==> src/rtl/accum_stim.sv <==
// accum_stim: burst stimulus generator and self-checker for an external accumulator.
//
// On an accepted start the block issues `count` pseudo-random beats (Galois LFSR,
// values folded into 0..LIMIT), tracks the expected accumulator total in `exp`,
// and compares the returned `acc` one cycle after each accumulator update.
//
// Ports:
//   clk      - clock, rising edge
//   rst_n    - asynchronous active-low reset
//   start    - burst request, sampled only in IDLE
//   count    - beats in the burst, captured with start
//   seed     - LFSR seed, captured with start (zero is replaced by 1)
//   hold     - stalls beat issue while high
//   acc      - accumulator result returned by the accumulator
//   set_val  - registered beat strobe to the accumulator
//   val      - beat value, bits [31:7] always zero
//   busy     - high in RUN and DRAIN
//   done     - one-cycle end-of-burst pulse
//   exp      - expected accumulator value
//   err      - sticky mismatch flag, cleared by the next accepted start
//   err_cnt  - saturating mismatch count, cleared by the next accepted start
module accum_stim #(
    parameter int unsigned LIMIT = 100,
    parameter logic [31:0] POLY  = 32'h80200003
) (
    input  logic        clk,
    input  logic        rst_n,
    input  logic        start,
    input  logic [7:0]  count,
    input  logic [31:0] seed,
    input  logic        hold,
    input  logic [63:0] acc,
    output logic        set_val,
    output logic [31:0] val,
    output logic        busy,
    output logic        done,
    output logic [63:0] exp,
    output logic        err,
    output logic [15:0] err_cnt
);

    localparam logic [1:0] StIdle  = 2'd0;
    localparam logic [1:0] StRun   = 2'd1;
    localparam logic [1:0] StDrain = 2'd2;
    localparam logic [1:0] StDone  = 2'd3;

    localparam logic [6:0] LimP1 = 7'(LIMIT + 1);

    logic [1:0]  state_q, state_d;
    logic [7:0]  rem_q, rem_d;
    logic [31:0] lfsr_q, lfsr_d;
    logic [6:0]  val_q, val_d;
    logic        set_val_q, set_val_d;
    logic [63:0] exp_q, exp_d;
    logic        chk_q, chk_d;
    logic        err_q, err_d;
    logic [15:0] err_cnt_q, err_cnt_d;

    logic [31:0] lfsr_nxt;
    logic [6:0]  r;
    logic [6:0]  val_nxt;

    always_comb begin
        lfsr_nxt = (lfsr_q >> 1) ^ (lfsr_q[0] ? POLY : 32'd0);
        r        = lfsr_nxt[6:0];
        // Fold 0..127 into 0..LIMIT; LIMIT >= 63 makes a single subtraction enough.
        if ({25'd0, r} <= LIMIT) begin
            val_nxt = r;
        end else begin
            val_nxt = r - LimP1;
        end
    end

    always_comb begin
        state_d   = state_q;
        rem_d     = rem_q;
        lfsr_d    = lfsr_q;
        val_d     = val_q;
        set_val_d = 1'b0;
        err_d     = err_q;
        err_cnt_d = err_cnt_q;

        // The accumulator absorbs a beat on the edge after set_val; exp follows on
        // that same edge, and the compare is taken one edge later.
        exp_d = set_val_q ? exp_q + {57'd0, val_q} : exp_q;
        chk_d = set_val_q;

        if (chk_q && (acc != exp_q)) begin
            err_d = 1'b1;
            if (err_cnt_q != 16'hFFFF) begin
                err_cnt_d = err_cnt_q + 16'd1;
            end
        end

        case (state_q)
            StIdle: begin
                if (start) begin
                    rem_d     = count;
                    lfsr_d    = (seed == 32'd0) ? 32'd1 : seed;
                    exp_d     = acc;
                    chk_d     = 1'b0;
                    err_d     = 1'b0;
                    err_cnt_d = 16'd0;
                    state_d   = (count == 8'd0) ? StDone : StRun;
                end
            end
            StRun: begin
                if (!hold) begin
                    lfsr_d    = lfsr_nxt;
                    val_d     = val_nxt;
                    set_val_d = 1'b1;
                    rem_d     = rem_q - 8'd1;
                    if (rem_q == 8'd1) begin
                        state_d = StDrain;
                    end
                end
            end
            StDrain: state_d = StDone;
            StDone:  state_d = StIdle;
            default: state_d = StIdle;
        endcase
    end

    always_ff @(posedge clk or negedge rst_n) begin
        if (!rst_n) begin
            state_q   <= StIdle;
            rem_q     <= 8'd0;
            lfsr_q    <= 32'd1;
            val_q     <= 7'd0;
            set_val_q <= 1'b0;
            exp_q     <= 64'd0;
            chk_q     <= 1'b0;
            err_q     <= 1'b0;
            err_cnt_q <= 16'd0;
        end else begin
            state_q   <= state_d;
            rem_q     <= rem_d;
            lfsr_q    <= lfsr_d;
            val_q     <= val_d;
            set_val_q <= set_val_d;
            exp_q     <= exp_d;
            chk_q     <= chk_d;
            err_q     <= err_d;
            err_cnt_q <= err_cnt_d;
        end
    end

    assign set_val = set_val_q;
    assign val     = {25'd0, val_q};
    assign busy    = (state_q == StRun) || (state_q == StDrain);
    assign done    = (state_q == StDone);
    assign exp     = exp_q;
    assign err     = err_q;
    assign err_cnt = err_cnt_q;

endmodule

==> config.mk <==
export PLATFORM = ihp-sg13g2
export DESIGN_NAME = accum_stim
export DESIGN_NICKNAME = d
export VERILOG_FILES = /design/src/rtl/accum_stim.sv
export SDC_FILE = /design/constraint.sdc
export NUM_CORES = 1
export LEC_CHECK = 0
export BUFFER_PORTS_ARGS = -buffer_cell sg13g2_buf_2
export CAP_MARGIN = 20
export CORE_UTILIZATION = 55
export CTS_CLUSTER_DIAMETER = 80
export DETAILED_ROUTE_END_ITERATION = 10
export PLACE_DENSITY = 0.78
export SLEW_MARGIN = 30
export SYNTH_ARGS = -nofsm -noshare
export SYNTH_HDL_FRONTEND = slang
export SYNTH_SLANG_ARGS = --single-unit
==> constraint.sdc <==
create_clock -name clk -period 4.87 [get_ports clk]
set_input_delay 0.2435 -clock clk [delete_from_list [all_inputs] [get_ports clk]]
set_output_delay 0.2435 -clock clk [all_outputs]
set_load 0.02 [all_outputs]
==> ihp-sg13g2_excerpts/config.mk <==
# Excerpt of ihp-sg13g2/config.mk
# The design's config.mk overrides what is set with ?=.
export DONT_USE_CELLS += \
sg13g2_lgcp_1 \
sg13g2_sighold \
sg13g2_slgcp_1 \
sg13g2_dfrbp_2
export IO_PLACER_V ?= Metal2
export IO_PLACER_H ?= Metal3
export CORE_MARGIN ?= 17.5
export PLACE_DENSITY ?= 0.65
export MIN_ROUTING_LAYER    ?= Metal2
export MAX_ROUTING_LAYER    ?= Metal5
==> ihp-sg13g2_excerpts/tech.lef <==
# Excerpt of ihp-sg13g2/lef/sg13g2_tech.lef
LAYER Metal1
  TYPE ROUTING ;
  DIRECTION HORIZONTAL ;
  PITCH 0.42 ;
  WIDTH 0.16 ;
END Metal1
LAYER Metal2
  TYPE ROUTING ;
  DIRECTION VERTICAL ;
  PITCH 0.48 ;
  WIDTH 0.20 ;
END Metal2
LAYER Metal3
  TYPE ROUTING ;
  DIRECTION HORIZONTAL ;
  PITCH 0.42 ;
  WIDTH 0.20 ;
END Metal3
LAYER Metal4
  TYPE ROUTING ;
  DIRECTION VERTICAL ;
  PITCH 0.48 ;
  WIDTH 0.20 ;
END Metal4
LAYER Metal5
  TYPE ROUTING ;
  DIRECTION HORIZONTAL ;
  PITCH 0.42 ;
  WIDTH 0.20 ;
END Metal5
# Excerpt of ihp-sg13g2/lef/sg13g2_stdcell.lef
SITE CoreSite
  CLASS CORE ;
  SIZE 0.48 BY 3.78 ;
END CoreSite
==> ihp-sg13g2_excerpts/setRC.tcl <==
# Excerpt of ihp-sg13g2/setRC.tcl
# kohm/um and pF/um, for estimates until the routed wires are extracted.
set_layer_rc -layer Metal2 -resistance 2.53519E-03 -capacitance 1.69121E-04
set_layer_rc -layer Metal3 -resistance 1.54329E-03 -capacitance 1.82832E-04
set_layer_rc -layer Metal4 -resistance 6.31424E-04 -capacitance 1.66454E-04
set_layer_rc -layer Metal5 -resistance 6.84051E-04 -capacitance 8.57431E-05
set_wire_rc -signal -resistance 2.07259E-03 -capacitance 1.73072E-04
set_wire_rc -clock -resistance 2.48603E-03 -capacitance 1.44812E-04
==> ihp-sg13g2_excerpts/cells.lib <==
/* An excerpt, not the whole library; the values are those that the flow read. Cells: for some kinds
   of gate, the type with the most total area after synthesis of run 1. Some cells of the worst
   setup path after synthesis of run 1 are included. Delay tables are given for some arcs of that
   path, cut to the rows and columns near its slews and loads. Of an arc's conditions, only those
   that set its delay on the path are kept. Other cells, attributes and tables are omitted. */
/* ihp-sg13g2/lib/sg13g2_stdcell_typ_1p20V_25C.lib */
library (sg13g2_stdcell_typ_1p20V_25C) {
  delay_model : table_lookup;
  capacitive_load_unit (1,pf);
  leakage_power_unit : "1pW";
  time_unit : "1ns";
  voltage_unit : "1V";
  input_threshold_pct_fall : 50;
  input_threshold_pct_rise : 50;
  nom_temperature : 25;
  nom_voltage : 1.2;
  output_threshold_pct_fall : 50;
  output_threshold_pct_rise : 50;
  slew_lower_threshold_pct_fall : 20;
  slew_lower_threshold_pct_rise : 20;
  slew_upper_threshold_pct_fall : 80;
  slew_upper_threshold_pct_rise : 80;
  operating_conditions (sg13g2_stdcell_typ_1p20V_25C) {
    process : 1;
    temperature : 25;
    voltage : 1.2;
  }
  lu_table_template (TIMING_DELAY_7x7ds1) {
    variable_1 : input_net_transition;
    variable_2 : total_output_net_capacitance;
  }
  cell (sg13g2_buf_1) {
    area : 7.2576;
    cell_leakage_power : 110.317;
    pin (X) {
      direction : "output";
      function : "A";
      max_capacitance : 0.3;
    }
    pin (A) {
      direction : "input";
      capacitance : 0.00226339;
    }
  }
  cell (sg13g2_dfrbpq_1) {
    area : 48.9888;
    cell_leakage_power : 510.516;
    pin (Q) {
      direction : "output";
      function : "IQ";
      max_capacitance : 0.3;
      timing () {
        related_pin : "CLK";
        timing_sense : non_unate;
        timing_type : rising_edge;
        cell_rise (TIMING_DELAY_7x7ds1) {
          index_1 ("0.0186, 0.0966, 0.174");
          index_2 ("0.0234, 0.039, 0.0648");
          values ( \
            "0.221556, 0.264872, 0.336742", \
            "0.259702, 0.303134, 0.374646", \
            "0.28525, 0.328671, 0.400172" \
          );
        }
      }
    }
    pin (CLK) {
      direction : "input";
      capacitance : 0.00276968;
    }
    pin (D) {
      direction : "input";
      capacitance : 0.00141962;
    }
    pin (RESET_B) {
      direction : "input";
      capacitance : 0.00508666;
    }
    ff (IQ,IQN) {
      clear : "RESET_B'";
      clocked_on : "CLK";
      next_state : "D";
    }
  }
  cell (sg13g2_nand2_1) {
    area : 7.2576;
    cell_leakage_power : 81.2456;
    pin (Y) {
      direction : "output";
      function : "!(A*B)";
      max_capacitance : 0.3;
    }
    pin (A) {
      direction : "input";
      capacitance : 0.00288593;
    }
    pin (B) {
      direction : "input";
      capacitance : 0.00297812;
    }
  }
  cell (sg13g2_nand3_1) {
    area : 9.072;
    pin (Y) {
      direction : "output";
      function : "!(A*B*C)";
      max_capacitance : 0.3;
      timing () {
        related_pin : "B";
        timing_sense : negative_unate;
        timing_type : combinational;
        cell_fall (TIMING_DELAY_7x7ds1) {
          index_1 ("0.0186, 0.0966, 0.174");
          index_2 ("0.001, 0.0234, 0.039");
          values ( \
            "0.0533148, 0.188643, 0.281644", \
            "0.0793009, 0.223065, 0.316535", \
            "0.0964369, 0.254611, 0.349713" \
          );
        }
      }
    }
    pin (A) {
      direction : "input";
      capacitance : 0.00287977;
    }
    pin (B) {
      direction : "input";
      capacitance : 0.00300949;
    }
    pin (C) {
      direction : "input";
      capacitance : 0.00297917;
    }
  }
  cell (sg13g2_nor4_2) {
    area : 21.7728;
    pin (Y) {
      direction : "output";
      function : "!(A+B+C+D)";
      max_capacitance : 0.6;
      timing () {
        related_pin : "C";
        timing_sense : negative_unate;
        timing_type : combinational;
        cell_rise (TIMING_DELAY_7x7ds1) {
          index_1 ("0.0186, 0.0966");
          index_2 ("0.001, 0.0468, 0.078");
          values ( \
            "0.0914896, 0.366506, 0.550948", \
            "0.115165, 0.392629, 0.577629" \
          );
        }
      }
    }
    pin (A) {
      direction : "input";
      capacitance : 0.00575888;
    }
    pin (B) {
      direction : "input";
      capacitance : 0.00571716;
    }
    pin (C) {
      direction : "input";
      capacitance : 0.00567206;
    }
    pin (D) {
      direction : "input";
      capacitance : 0.00553397;
    }
  }
  cell (sg13g2_o21ai_1) {
    area : 9.072;
    cell_leakage_power : 126.64;
    pin (Y) {
      direction : "output";
      function : "!((A1+A2)*B1)";
      max_capacitance : 0.3;
    }
    pin (A1) {
      direction : "input";
      capacitance : 0.00337155;
    }
    pin (A2) {
      direction : "input";
      capacitance : 0.0033406;
    }
    pin (B1) {
      direction : "input";
      capacitance : 0.00320963;
    }
  }
  cell (sg13g2_xnor2_1) {
    area : 14.5152;
    cell_leakage_power : 194.767;
    pin (Y) {
      direction : "output";
      function : "!(A^B)";
      max_capacitance : 0.3;
      timing () {
        related_pin : "B";
        timing_sense : positive_unate;
        timing_type : combinational;
        when : "A";
        cell_rise (TIMING_DELAY_7x7ds1) {
          index_1 ("0.0966, 0.174");
          index_2 ("0.001, 0.0234, 0.039");
          values ( \
            "0.100331, 0.168662, 0.211868", \
            "0.121679, 0.190904, 0.234317" \
          );
        }
      }
    }
    pin (A) {
      direction : "input";
      capacitance : 0.00562179;
    }
    pin (B) {
      direction : "input";
      capacitance : 0.00508831;
    }
  }
}
# Yosys cells after proc, flatten, opt, wreduce, memory -nomap -nowiden
# Index checks and enable logic that the tools add are counted.
# word_totals
in_bits,108
output_inout_bits,116
word_cells,62
reg_bits,132
# op_classes
muxes,28
n_bitwise,2
reduce_logical,9
eq_ne,9
add_sub_neg,4
order_cmp,1
# op_table
operator,count
two-way mux 64 bit,3
two-way mux 32 bit,4
adder 64 x 7 -> 64 bit,1
two-way mux 16 bit,4
inequality test 64 bit,1
case mux 32 bit (2 select lines),1
logical NOT 32 bit,1
bitwise XOR 31 x 32 -> 32 bit,1
adder 16 x 1 -> 16 bit (second input constant),1
two-way mux 8 bit,2
inequality test 16 bit (second input constant),1
case mux 8 bit (2 select lines),1
equality test 8 x 1 -> 1 bit (second input constant),1
logical NOT 8 bit,1
two-way mux 2 bit,4
case mux 2 bit (4 select lines),1
subtractor 8 x 1 -> 8 bit (second input constant),1
<= comparator 7 bit (second input constant),1
two-way mux 1 bit,7
two-way mux 7 bit,1
subtractor 7 bit (second input constant),1
inequality test 2 bit (second input constant),3
AND reduction 3 bit,2
equality test 2 bit (second input constant),2
7 further kinds,7

# Logic depth before layout (Yosys ltp)
# Gate-level depths: netlist of run 1.
# logic_depth
depth_word,5
mapped_depth,12
ltp_nobuf,7

# Worst setup path after synthesis of run 1
# OpenSTA, ideal clock, no wires.
# synth_path
kind,register to register
start,"register exp_q[31], in the netlist exp[31]"
end,"register exp_q[63], in the netlist exp[63]"
path_stages_with_launch,12
path_buffers,4
path_slack_ns,3.197
required_ns,4.744
arrival_ns,1.547
period_less_slack_ns,1.673
setup_time_ns,0.126
cell_sequence,dfrbpq_1 > buf_8 > nand3_1 > buf_2 > or4_1 > buf_4 > or4_1 > or4_1 > buf_4 > nor4_2 > xnor2_1 > o21ai_1
# synth_between
elab_chain_len,4
# synth_rtl
element,line_no,rtl
"start, declared",54,"logic [63:0] exp_q, exp_d;"
"start signal, assigned",141,exp_q <= exp_d;
adder 64 x 7 -> 64 bit (*),85,"exp_d = set_val_q ? exp_q + {57'd0, val_q} : exp_q;"
two-way mux 64 bit (*),85,
two-way mux 64 bit,97,if (start) begin
two-way mux 64 bit (*),95,case (state_q)
named net exp_d[63],54,
# The timed path passes the listed nets; every way through them passes the cells marked *.
# A chain may end at the register's enable or synchronous reset.

# Worst setup path in the final report of run 1
# layout_path
start,register state_q[1]
end,"register exp_q[35], in the netlist exp[35]"
# layout_between
elab_chain_len,2
# layout_rtl
element,line_no,rtl
"start, declared",49,"logic [1:0] state_q, state_d;"
"start signal, assigned",126,state_q <= StIdle;
"start signal, assigned",136,state_q <= state_d;
logical NOT 2 bit,95,
two-way mux 64 bit,95,
named net exp_d[35],54,
# The timed path passes the listed nets, and every way through them passes these cells.

# Cells and area after synthesis of run 1, for the excerpt's cell types
# synth_cell_usage
cell,count,area_um2
dfrbpq_1,132,6466.5
o21ai_1,117,1061.4
nand2_1,128,929.0
xnor2_1,60,870.9
buf_1,81,587.9
nand3_1,38,344.7
nor4_2,7,152.4
types not in the excerpt (28),507,5157.6
all cells,1070,15570.4

# Cell delays on the worst setup path before layout of run 1
# OpenSTA, ideal clock, no wires.
# synth_launch
kind,register to register
launch_clock_arrival_ns,0.0000
# synth_path_arcs
cell,pins,edges,in_slew_ns,fanout,load_pF,arc_delay_ns
dfrbpq_1,CLK -> Q,rise -> rise,0.0000,2,0.0287,0.2272
buf_8,A -> X,rise -> rise,0.1244,5,0.0206,0.1104
nand3_1,B -> Y,rise -> fall,0.0288,1,0.0026,0.0663
buf_2,A -> X,fall -> fall,0.0705,5,0.0135,0.1023
or4_1,D -> X,fall -> fall,0.0354,1,0.0036,0.1561
buf_4,A -> X,fall -> fall,0.0439,6,0.0253,0.0915
or4_1,A -> X,fall -> fall,0.0348,3,0.0075,0.2170
or4_1,C -> X,fall -> fall,0.0568,1,0.0036,0.1887
buf_4,A -> X,fall -> fall,0.0441,6,0.0300,0.0949
nor4_2,C -> Y,fall -> rise,0.0382,1,0.0051,0.1222
xnor2_1,B -> Y,rise -> rise,0.1117,1,0.0035,0.1122
o21ai_1,A2 -> Y,rise -> fall,0.0743,1,0.0014,0.0579
# synth_path_end
arrival_ns,1.5466
required_ns,4.7437
path_slack_ns,3.1971

==> results of run 1 <==
state kept, by name, summed over array words and instances (netlist names):
register and cells:
chk_q 1, set_val 1, err_cnt 16, exp 64
rem_q 8, val_q 7, lfsr_q 32, state_q 2
err 1
cell type report:
cell class | instances | area, um2 | share of cell area (%)
tie cells | 25 | 181 | 0.969
flip-flops and latches | 132 | 6470 | 34.5
multi-input cells | 770 | 7830 | 41.8
clock buffers | 49 | 1500 | 8.03
inverters | 52 | 283 | 1.51
repair buffers | 286 | 2430 | 13.0
clock inverters | 4 | 21.8 | 0.116
logic make-up (layout without fill, tap and decap cells):
family	after synthesis	in the layout	share of synthesized area (%)
other	1	25	0.0466
xor gates and xnor gates	111	111	10.3
DFF	132	132	41.5
muxes	4	4	0.466
and+or+nand+nor	440	440	26.1
buffers and inverters	167	391	8.13
AOI/OAI and AO/OA	215	215	13.3
per-layer routing:
| metal | share of wire, % | global-route usage, % | vias up |
|---|---|---|---|
| Metal1 | - | - | 4218 |
| Metal2 | 52 | 30.1 | 3822 |
| Metal5 | 0.073 | 0 | - |
| Metal4 | 4.3 | 0.312 | 4 |
| Metal3 | 44 | 18.4 | 233 |
cell usage after synthesis:
master      n  area (um2)
nor3_2      3        49.0
and3_2      1        12.7
buf_4       8         116
buf_2      23         209
and4_1     11         160
tielo       1        7.26
dfrbpq_1  132        6470
buf_1      81         588
nand2_1   128         929
a221oi_1   12         174
nand2_2     1        10.9
a22oi_1    20         217
or3_1       2        25.4
a21oi_2     1        14.5
nand3_1    38         345
xnor2_1    60         871
nor4_2      7         152
buf_8       3        70.8
nand4_1    25         272
nor2_1     43         312
nor4_1     37         403
a21o_1      6        76.2
and3_1     13         165
and2_1     49         445
xor2_1     51         740
nor2b_1    30         272
or4_1       6        87.1
a21oi_1    59         535
mux2_1      4        72.6
nor3_1     31         281
nand3b_1    3        38.1
or2_1       8        72.6
inv_1      52         283
o21ai_1   117        1060
nand2b_1    4        36.3
report_power, final:
| part | total [mW] | internal, mW | switching, mW |
|---|---|---|---|
| clock | 1.38 | 0.974 | 0.405 |
| combinational | 1.76 | 0.730 | 1.03 |
| sequential | 2.50 | 2.12 | 0.379 |
| total | 5.63 | 3.82 | 1.81 |
path summary, 6_finish.rpt:
kind,start,to,slack (ns),depth (start not counted)
min in group asynchronous,rst_n,err$_DFF_PN0_,0.12,1
worst min-delay path,acc[57],exp[57]$_DFF_PN0_,0.04,3
worst min register to register,lfsr_q[31]$_DFFE_PN0P_,lfsr_q[31]$_DFFE_PN0P_,0.28,2
worst max register to register,state_q[1]$_DFFE_PN0P_,exp[35]$_DFF_PN0_,2.68,11
worst max-delay path,state_q[1]$_DFFE_PN0P_,exp[35]$_DFF_PN0_,2.68,11
max in group asynchronous,rst_n,exp[32]$_DFF_PN0_,3.53,6
worst max-delay path: stages, from the launching register on:
cell      delay [ns]
dfrbpq_1        0.22
nor2_1          0.26
and2_1          0.26
buf_1           0.20
buf_1           0.21
buf_1           0.18
buf_1           0.17
buf_1           0.15
buf_1           0.15
buf_1           0.14
nand2_1         0.08
o21ai_1         0.04
==> summary.txt, run 1 <==
Synth
  – Post-synthesis register bit count: 132
  – Yosys cell types: 35
  – Syn avg cell area: 14.6 um2
  – Ys Warns: 1
  – Post-Syn Area: 15600 um2
  – Post-Synthesis Cells: 1070
  – Register area share after synthesis: 41.5%

CTS
  – Worst-Skew Late Latency: 0.37 ns
  – Root Buffer: buf_8
  – Hold Buf Count CTS: 0
  – Post-CTS Setup Inserts: 0
  – H-tree depth: 5
  – Num CTS Buffers: 49
  – CTS resizes: 0
  – Sink Count: 132
  – Deepest clock path buffer count: 3
  – CTS tree: done
  – Worst-path clk slew: 0.03 ns

GRT
  – Vias in the first global route: 8185
  – Antenna violations before repair: 0
  – Total global routing overflow: 0
  – First-pass GRT wire length: 56200 um
  – Largest net degree at the start of global routing: 17
  – Total GRT Usage: 11.9%

Floorplan
  – Core Rows: 44
  – Die Wd: 203 um
  – Die height: 203 um
  – I/O Pins: 224
  – TAP cells: 0
  – Core area: 27900 um2
  – Die ar.: 41300 um2
  – Initial core utilization: 55.7%

Timing
  – Slew margin rel.: 81.7%
  – Final Hold Vio Count: 0
  – # setup viols final: 0
  – Hold WS: 0.0429 ns
  – Final Worst Setup Slack: 2.68 ns
  – Worst Tran Pin Value: 0.458 ns
  – Worst clock skew: 0.00828 ns
  – Post-route clock period utilization: 44.9%
  – Post-layout min period: 2.19 ns
  – Slew Viols, Final: 0
  – RSZ-0062 raised after global routing: no
  – Fmax: 457 MHz
  – Max-fanout violation count: 1
  – Fin Setup TNS: 0 ns

Cells and area
  – Area Growth Syn to Fin: 20.2%
  – Most common cell after layout, fill and taps aside: buf_2
  – Most frequent cells in the layout: 198 x buf_2, 132 x dfrbpq_1, 128 x nand2_1
  – Layout net count: 1424
  – Fillers: 1432
  – Fraction of layout cells with a size suffix above 1: 19.7%
  – Ant diodes: 0
  – Post-Route Utilization: 67.0%
  – Final cell count without fillers: 1318
  – Post-layout instance area: 18700 um2

Worst setup path
  – Crit path DAT: 2.43 ns
  – Crit-path max FO: 8
  – Nature of the critical path endpoint: register
  – CP required: 5.11 ns
  – Critical path class: register to register
  – Crit path launch type: register

Placed design
  – Placer Congestion: 0.564
  – Cells after DPL: 1265
  – Placed cell area: 17200 um2
  – Dpl ws: 2.71 ns
  – IO Port Bufs: 198
  – DPL Wire Length: 29800 um

Routing
  – Routed Wire Length: 37100 um
  – Detail Route Antenna Nets: 0
  – Via count: 8277
  – Pre-Repair DR Iteration Count: 5
  – Wirelength per Cell: 28.1 um
  – # DRC: 0
  – Metal3 routed WL: 16300 um
  – DR iter-0 viols: 427
  – Vias/cell: 6.28
  – DR WL Metal4: 1590 um
  – Wl on Metal2: 19200 um

Power
  – Peak VDD IR: 3800 uV
  – PD cells: 301 nW/um2
  – Design Power: 5.63 mW
  – Leakage: 686 nW

Status
  – Status: finished, violations left
  – Violated checks: fanout limit

Hold path
  – Worst Hold Class: primary input to register

Run
  – Total of max-cap violations: 0
Power figures use the tool's default switching activity.
==> run 2, diff against run 1 <==
- ABC_AREA: default -> 1
- clock period: 4.87 -> 2.2 ns (I/O delays scaled with it)
==> summary.txt, run 2 <==
Status
  – Status: finished, violations left
  – Violated checks: fanout limit

Floorplan
  – Initial core utilization: 56.5%
  – Die height: 201 um
  – Core Rows: 43
  – I/O Pins: 224
  – Die Wd: 201 um
  – Die ar.: 40600 um2
  – Core area: 27000 um2
  – TAP cells: 0

GRT
  – Largest net degree at the start of global routing: 17
  – Antenna violations before repair: 0
  – First-pass GRT wire length: 66100 um
  – Total GRT Usage: 14.4%
  – Total global routing overflow: 0
  – Vias in the first global route: 9286

Synth
  – Share of the synthesized area in the top cell type: 42.4%
  – Post-synth top cells: 179 x nand2_1, 164 x inv_1, 132 x dfrbpq_1
  – Post-Syn Area: 15200 um2
  – Post-Synthesis Cells: 1159
  – Synth top area cells: dfrbpq_1 42%, nand2_1 8.5%, o21ai_1 6.2%
  – Synth area leader: dfrbpq_1
  – Ys Warns: 1
  – Yosys cell types: 27
  – Post-synthesis register bit count: 132
  – Syn avg cell area: 13.2 um2
  – Most frequent cell after synthesis: nand2_1
  – Primary FF master, synth: dfrbpq_1
  – Register area share after synthesis: 42.4%

CTS
  – Worst-Skew Late Latency: 0.37 ns
  – Worst-path clk slew: 0.03 ns
  – Root Buffer: buf_8
  – Num CTS Buffers: 49
  – Deepest clock path buffer count: 3
  – CTS tree: done
  – Sink Count: 132
  – H-tree depth: 5

Timing
  – # setup viols final: 0
  – Worst clock skew: 0.0137 ns
  – Slew Viols, Final: 0
  – Worst Tran Pin Value: 0.326 ns
  – Final Worst Setup Slack: 0.0764 ns
  – Final Hold Vio Count: 0
  – Post-layout min period: 2.12 ns
  – Fmax: 471 MHz
  – Max-fanout violation count: 1
  – Hold WS: 0.0615 ns
  – Post-route clock period utilization: 96.5%
  – Slew margin rel.: 87.0%

Worst setup path
  – CP required: 2.44 ns
  – Crit-path max FO: 5
  – Crit path DAT: 2.37 ns
  – Delay-heaviest family, CP: simple AND/OR/NAND/NOR gates
  – Critical path class: register to register
  – CP cell instances: inv_1 -> nor4_1 -> nand3_1 -> nor2_2 -> nand4_1 -> nor3_2 -> buf_1 -> nand3_1 -> nor2_1 -> xnor2_1 -> a21oi_1
  – Most used cell along the critical path: nand3_1
  – Slowest CP cell: nand3_1
  – Largest incremental delay on the critical path: 0.26 ns
  – Nature of the critical path endpoint: register
  – Crit path launch type: register
  – Crit path buffers/inverters: 2

Run
  – Total of max-cap violations: 0

Cells and area
  – Area taken by multi-input logic gates: 7340 um2
  – Ant diodes: 0
  – Area Growth Syn to Fin: 34.6%
  – Fillers: 1121
  – Layout net count: 1653
  – Fraction of layout cells with a size suffix above 1: 16.9%
  – Most common cell after layout, fill and taps aside: buf_2
  – Register Area: 6470 um2
  – Max FFs per register: 64
  – Post-Route Utilization: 76.0%
  – Most frequent cells in the layout: 201 x buf_2, 178 x nand2_1, 167 x inv_1

Power
  – PD cells: 627 nW/um2
  – Peak VDD IR: 10700 uV
  – Leakage: 576 nW

Routing
  – Routed Wire Length: 44400 um
  – Detail Route Antenna Nets: 0
  – # DRC: 0
  – Top layer in use: Metal5
  – Wl on Metal2: 22100 um
  – Via count: 9647
  – DR iter-0 viols: 876
  – DR WL Metal4: 3540 um
  – Vias/cell: 6.24
  – Pre-Repair DR Iteration Count: 5
  – Wirelength per Cell: 28.7 um
  – Metal3 routed WL: 18700 um

Placed design
  – Placer Congestion: 0.568
  – DPL Wire Length: 32200 um
  – IO Port Bufs: 198
  – Dpl ws: 0.0949 ns

Hold path
  – Worst Hold Class: primary input to register
[run 2: cell types whose count changed after synthesis, moves of 17 or more]
cell      delta
a21oi_1     +27
buf_2       -23
nand2b_1    +18
nand2_1     +51
inv_1      +112
nor4_1      -17
xor2_1      -31
a22oi_1     +20
and2_1      -45
nor2_1      +64
[run 2: worst paths after layout]
kind	endpoint	from	depth (start not counted)	slack, ns
worst max-delay path	exp[37]$_DFF_PN0_	exp[14]$_DFF_PN0_	11	0.08
worst min-delay path	state_q[1]$_DFFE_PN0P_	hold	4	0.06
worst max register to register	exp[37]$_DFF_PN0_	exp[14]$_DFF_PN0_	11	0.08
worst min register to register	lfsr_q[26]$_DFFE_PN0P_	lfsr_q[26]$_DFFE_PN0P_	2	0.28
max in group asynchronous	exp[31]$_DFF_PN0_	rst_n	4	1.50
min in group asynchronous	lfsr_q[26]$_DFFE_PN0P_	rst_n	2	0.11
[run 2: tightest hold or removal path: stages]
cell,delay [ns]
buf_2,0.07
nor4_1,0.05
a21oi_1,0.10
nor4_1,0.05
[run 2: cell families after synthesis]
group	count (synthesis)	share of synthesized area, %
flip-flops	132	42.4
XOR/XNOR	81	7.71
buffers and inverters	240	9.50
other	1	0.0476
AND/OR/NAND/NOR	462	25.0
AO/OA/AOI/OAI	243	15.3
[run 2: per-stage QoR]
step	std cells	cell area [um2]	power (mW)	TNS [ns]
final	1547	20500	12.9	0
after global routing	1547	20500	13.5	-0.0844
after CTS	1542	20500	12.7	0
after detailed placement	1387	17300	9.48	0
after global placement	1387	17300	9.40	0
after floorplan	1183	15400	7.94	0
[run 2: timing repair]
item | CTS | global route
hold endpoints to repair | 103 | 0
hold buffers | 102 | 0
setup endpoints to repair | 0 | 12
resized for setup | 0 | 4
setup buffers | 0 | 5
[run 2: metal layers]
metal / vias to the layer above / track usage [%]
Metal4: 10 / 1.07
Metal5: - / 0
Metal1: 4644 / -
Metal2: 4487 / 36.9
Metal3: 506 / 21.3
[run 2: area by class of cell]
type,instances,share of cell area [%]
clock inverter,4,0.106
timing repair buffer,384,19.9
multi-input combinational,786,35.8
clock buffer,49,7.33
sequential,132,31.5
inverter,167,4.48
tie,25,0.884
[run 2: where the power goes]
part | internal [mW] | total [mW] | switching [mW]
clock network | 2.16 | 3.07 | 0.914
registers | 4.66 | 5.44 | 0.772
logic | 1.66 | 4.35 | 2.70
==> run 3, diff against run 2 <==
- clock period: 2.2 -> 2.7 ns (I/O delays scaled with it)
==> summary.txt, run 3 (synthesis gave the netlist of run 2 again) <==
Timing
  – Fin Setup TNS: 0 ns
  – Worst Tran Pin Value: 0.356 ns
  – Final Worst Setup Slack: 0.463 ns
  – RSZ-0062 raised after global routing: no
  – Hold WS: 0.0202 ns
  – Max-fanout violation count: 1
  – Slew Viols, Final: 0
  – Post-route clock period utilization: 82.8%
  – Worst clock skew: 0.0117 ns
  – Post-layout min period: 2.24 ns
  – Fmax: 447 MHz
  – Slew margin rel.: 85.8%
  – # setup viols final: 0
  – Final Hold Vio Count: 0

Floorplan
  – Initial core utilization: 56.5%
  – Die height: 201 um
  – I/O Pins: 224
  – Core Rows: 43
  – Die ar.: 40600 um2
  – TAP cells: 0
  – Die Wd: 201 um
  – Core area: 27000 um2

Worst setup path
  – R2R depth: 16
  – Crit path buffers/inverters: 2
  – Nature of the critical path endpoint: register
  – Delay-heaviest family, CP: simple AND/OR/NAND/NOR gates
  – Slowest CP cell: dfrbpq_1
  – Crit-path max FO: 6
  – CP required: 2.94 ns
  – Crit path launch type: register
  – Critical path class: register to register
  – Crit path depth: 16
  – Most used cell along the critical path: nand2_1
  – Largest incremental delay on the critical path: 0.21 ns
  – Crit path DAT: 2.48 ns
  – CP cell instances: nand2_1 -> o21ai_1 -> nand2_1 -> nand2_1 -> nand4_1 -> nand2_1 -> nand2_1 -> inv_1 -> nand2_1 -> nor2_1 -> inv_1 -> nor3_1 -> nand3b_1 -> nor2_1 -> xnor2_1 -> a21oi_1

Routing
  – Routed Wire Length: 42600 um
  – Detail Route Antenna Nets: 0
  – Vias/cell: 6.16
  – # DRC: 0
  – Pre-Repair DR Iteration Count: 5
  – Wirelength per Cell: 28.2 um
  – DR iter-0 viols: 752
  – Via count: 9309

Cells and area
  – Fillers: 1253
  – Area taken by multi-input logic gates: 7320 um2
  – Area Growth Syn to Fin: 31.6%
  – Layout net count: 1618
  – Register Area: 6470 um2
  – Most common cell after layout, fill and taps aside: buf_2
  – Ant diodes: 0
  – Most frequent cells in the layout: 198 x buf_2, 179 x nand2_1, 168 x inv_1
  – Max FFs per register: 64
  – Fraction of layout cells with a size suffix above 1: 16.8%
  – Post-layout instance area: 20100 um2

Placed design
  – IO Port Bufs: 198
  – Placed cell area: 17200 um2
  – DPL Wire Length: 32200 um
  – Dpl ws: 0.508 ns
  – Placer Congestion: 0.596

CTS
  – H-tree depth: 5
  – Sink Count: 132
  – Root Buffer: buf_8
  – Worst-path clk slew: 0.03 ns
  – Num CTS Buffers: 49
  – CTS resizes: 0
  – Worst-Skew Late Latency: 0.37 ns
  – CTS tree: done
  – Deepest clock path buffer count: 3

Power
  – Design Power: 10.4 mW
  – Leakage: 581 nW
  – Peak VDD IR: 7350 uV
  – PD cells: 518 nW/um2

GRT
  – Antenna violations before repair: 0
  – Largest net degree at the start of global routing: 17
  – First-pass GRT wire length: 62900 um
  – Total global routing overflow: 0
  – Total GRT Usage: 13.7%
  – Vias in the first global route: 8996

Status
  – Status: finished, violations left
  – Violated checks: fanout limit

Hold path
  – Hold depth: 3
  – Worst Hold Class: primary input to register

Run
  – Total of max-cap violations: 0
run 3: repair_timing:
item                                   in CTS  in global routing
hold buffers                               81                  2
endpoints found under the hold margin      83                  2
setup buffers                               0                  0
run 3: worst paths after layout:
check	start	to	slack, ns
max	exp[0]$_DFF_PN0_	exp[40]$_DFF_PN0_	0.46
min	seed[4]	lfsr_q[4]$_DFFE_PN0P_	0.02
max reg2reg	exp[0]$_DFF_PN0_	exp[40]$_DFF_PN0_	0.46
min reg2reg	lfsr_q[27]$_DFFE_PN0P_	lfsr_q[27]$_DFFE_PN0P_	0.28
max in group asynchronous	rst_n	exp[41]$_DFF_PN0_	1.46
min in group asynchronous	rst_n	lfsr_q[30]$_DFFE_PN0P_	0.38
run 3: cell type report:
class | instances | area share [%]
multi-input combinational | 786 | 36.5
sequential | 132 | 32.2
timing repair buffer | 349 | 18.2
clock buffer | 49 | 7.50
inverter | 167 | 4.58
tie | 25 | 0.905
clock inverter | 4 | 0.109
run 3: where the power goes:
group	switching (mW)	internal (mW)	total, mW
clock network	0.741	1.76	2.50
registers	0.624	3.80	4.42
logic	2.13	1.32	3.46
run 3: per-layer routing:
metal	vias up	track usage, %	routed length, um	share of wire [%]
Metal5	-	0	56	0.13
Metal4	10	0.860	3050	7.2
Metal3	452	20.8	18200	43
Metal2	4281	34.8	21300	50
Metal1	4566	-	-	-
run 3: per-stage QoR:
step / util [%] / instances
5_1_grt: 74.3 / 1512
4_1_cts: 74.2 / 1510
3_5_place_dp: 63.6 / 1376
3_3_place_gp: 63.6 / 1376
2_1_floorplan: - / 1183
6_report: 74.3 / 1512
run 3: tightest hold or removal path: cells and delay by family:
| family | cells | cell delay (ns) |
|---|---|---|
| AOI/OAI and AO/OA | 2 | 0.15 |
| buffers and inverters | 1 | 0.07 |
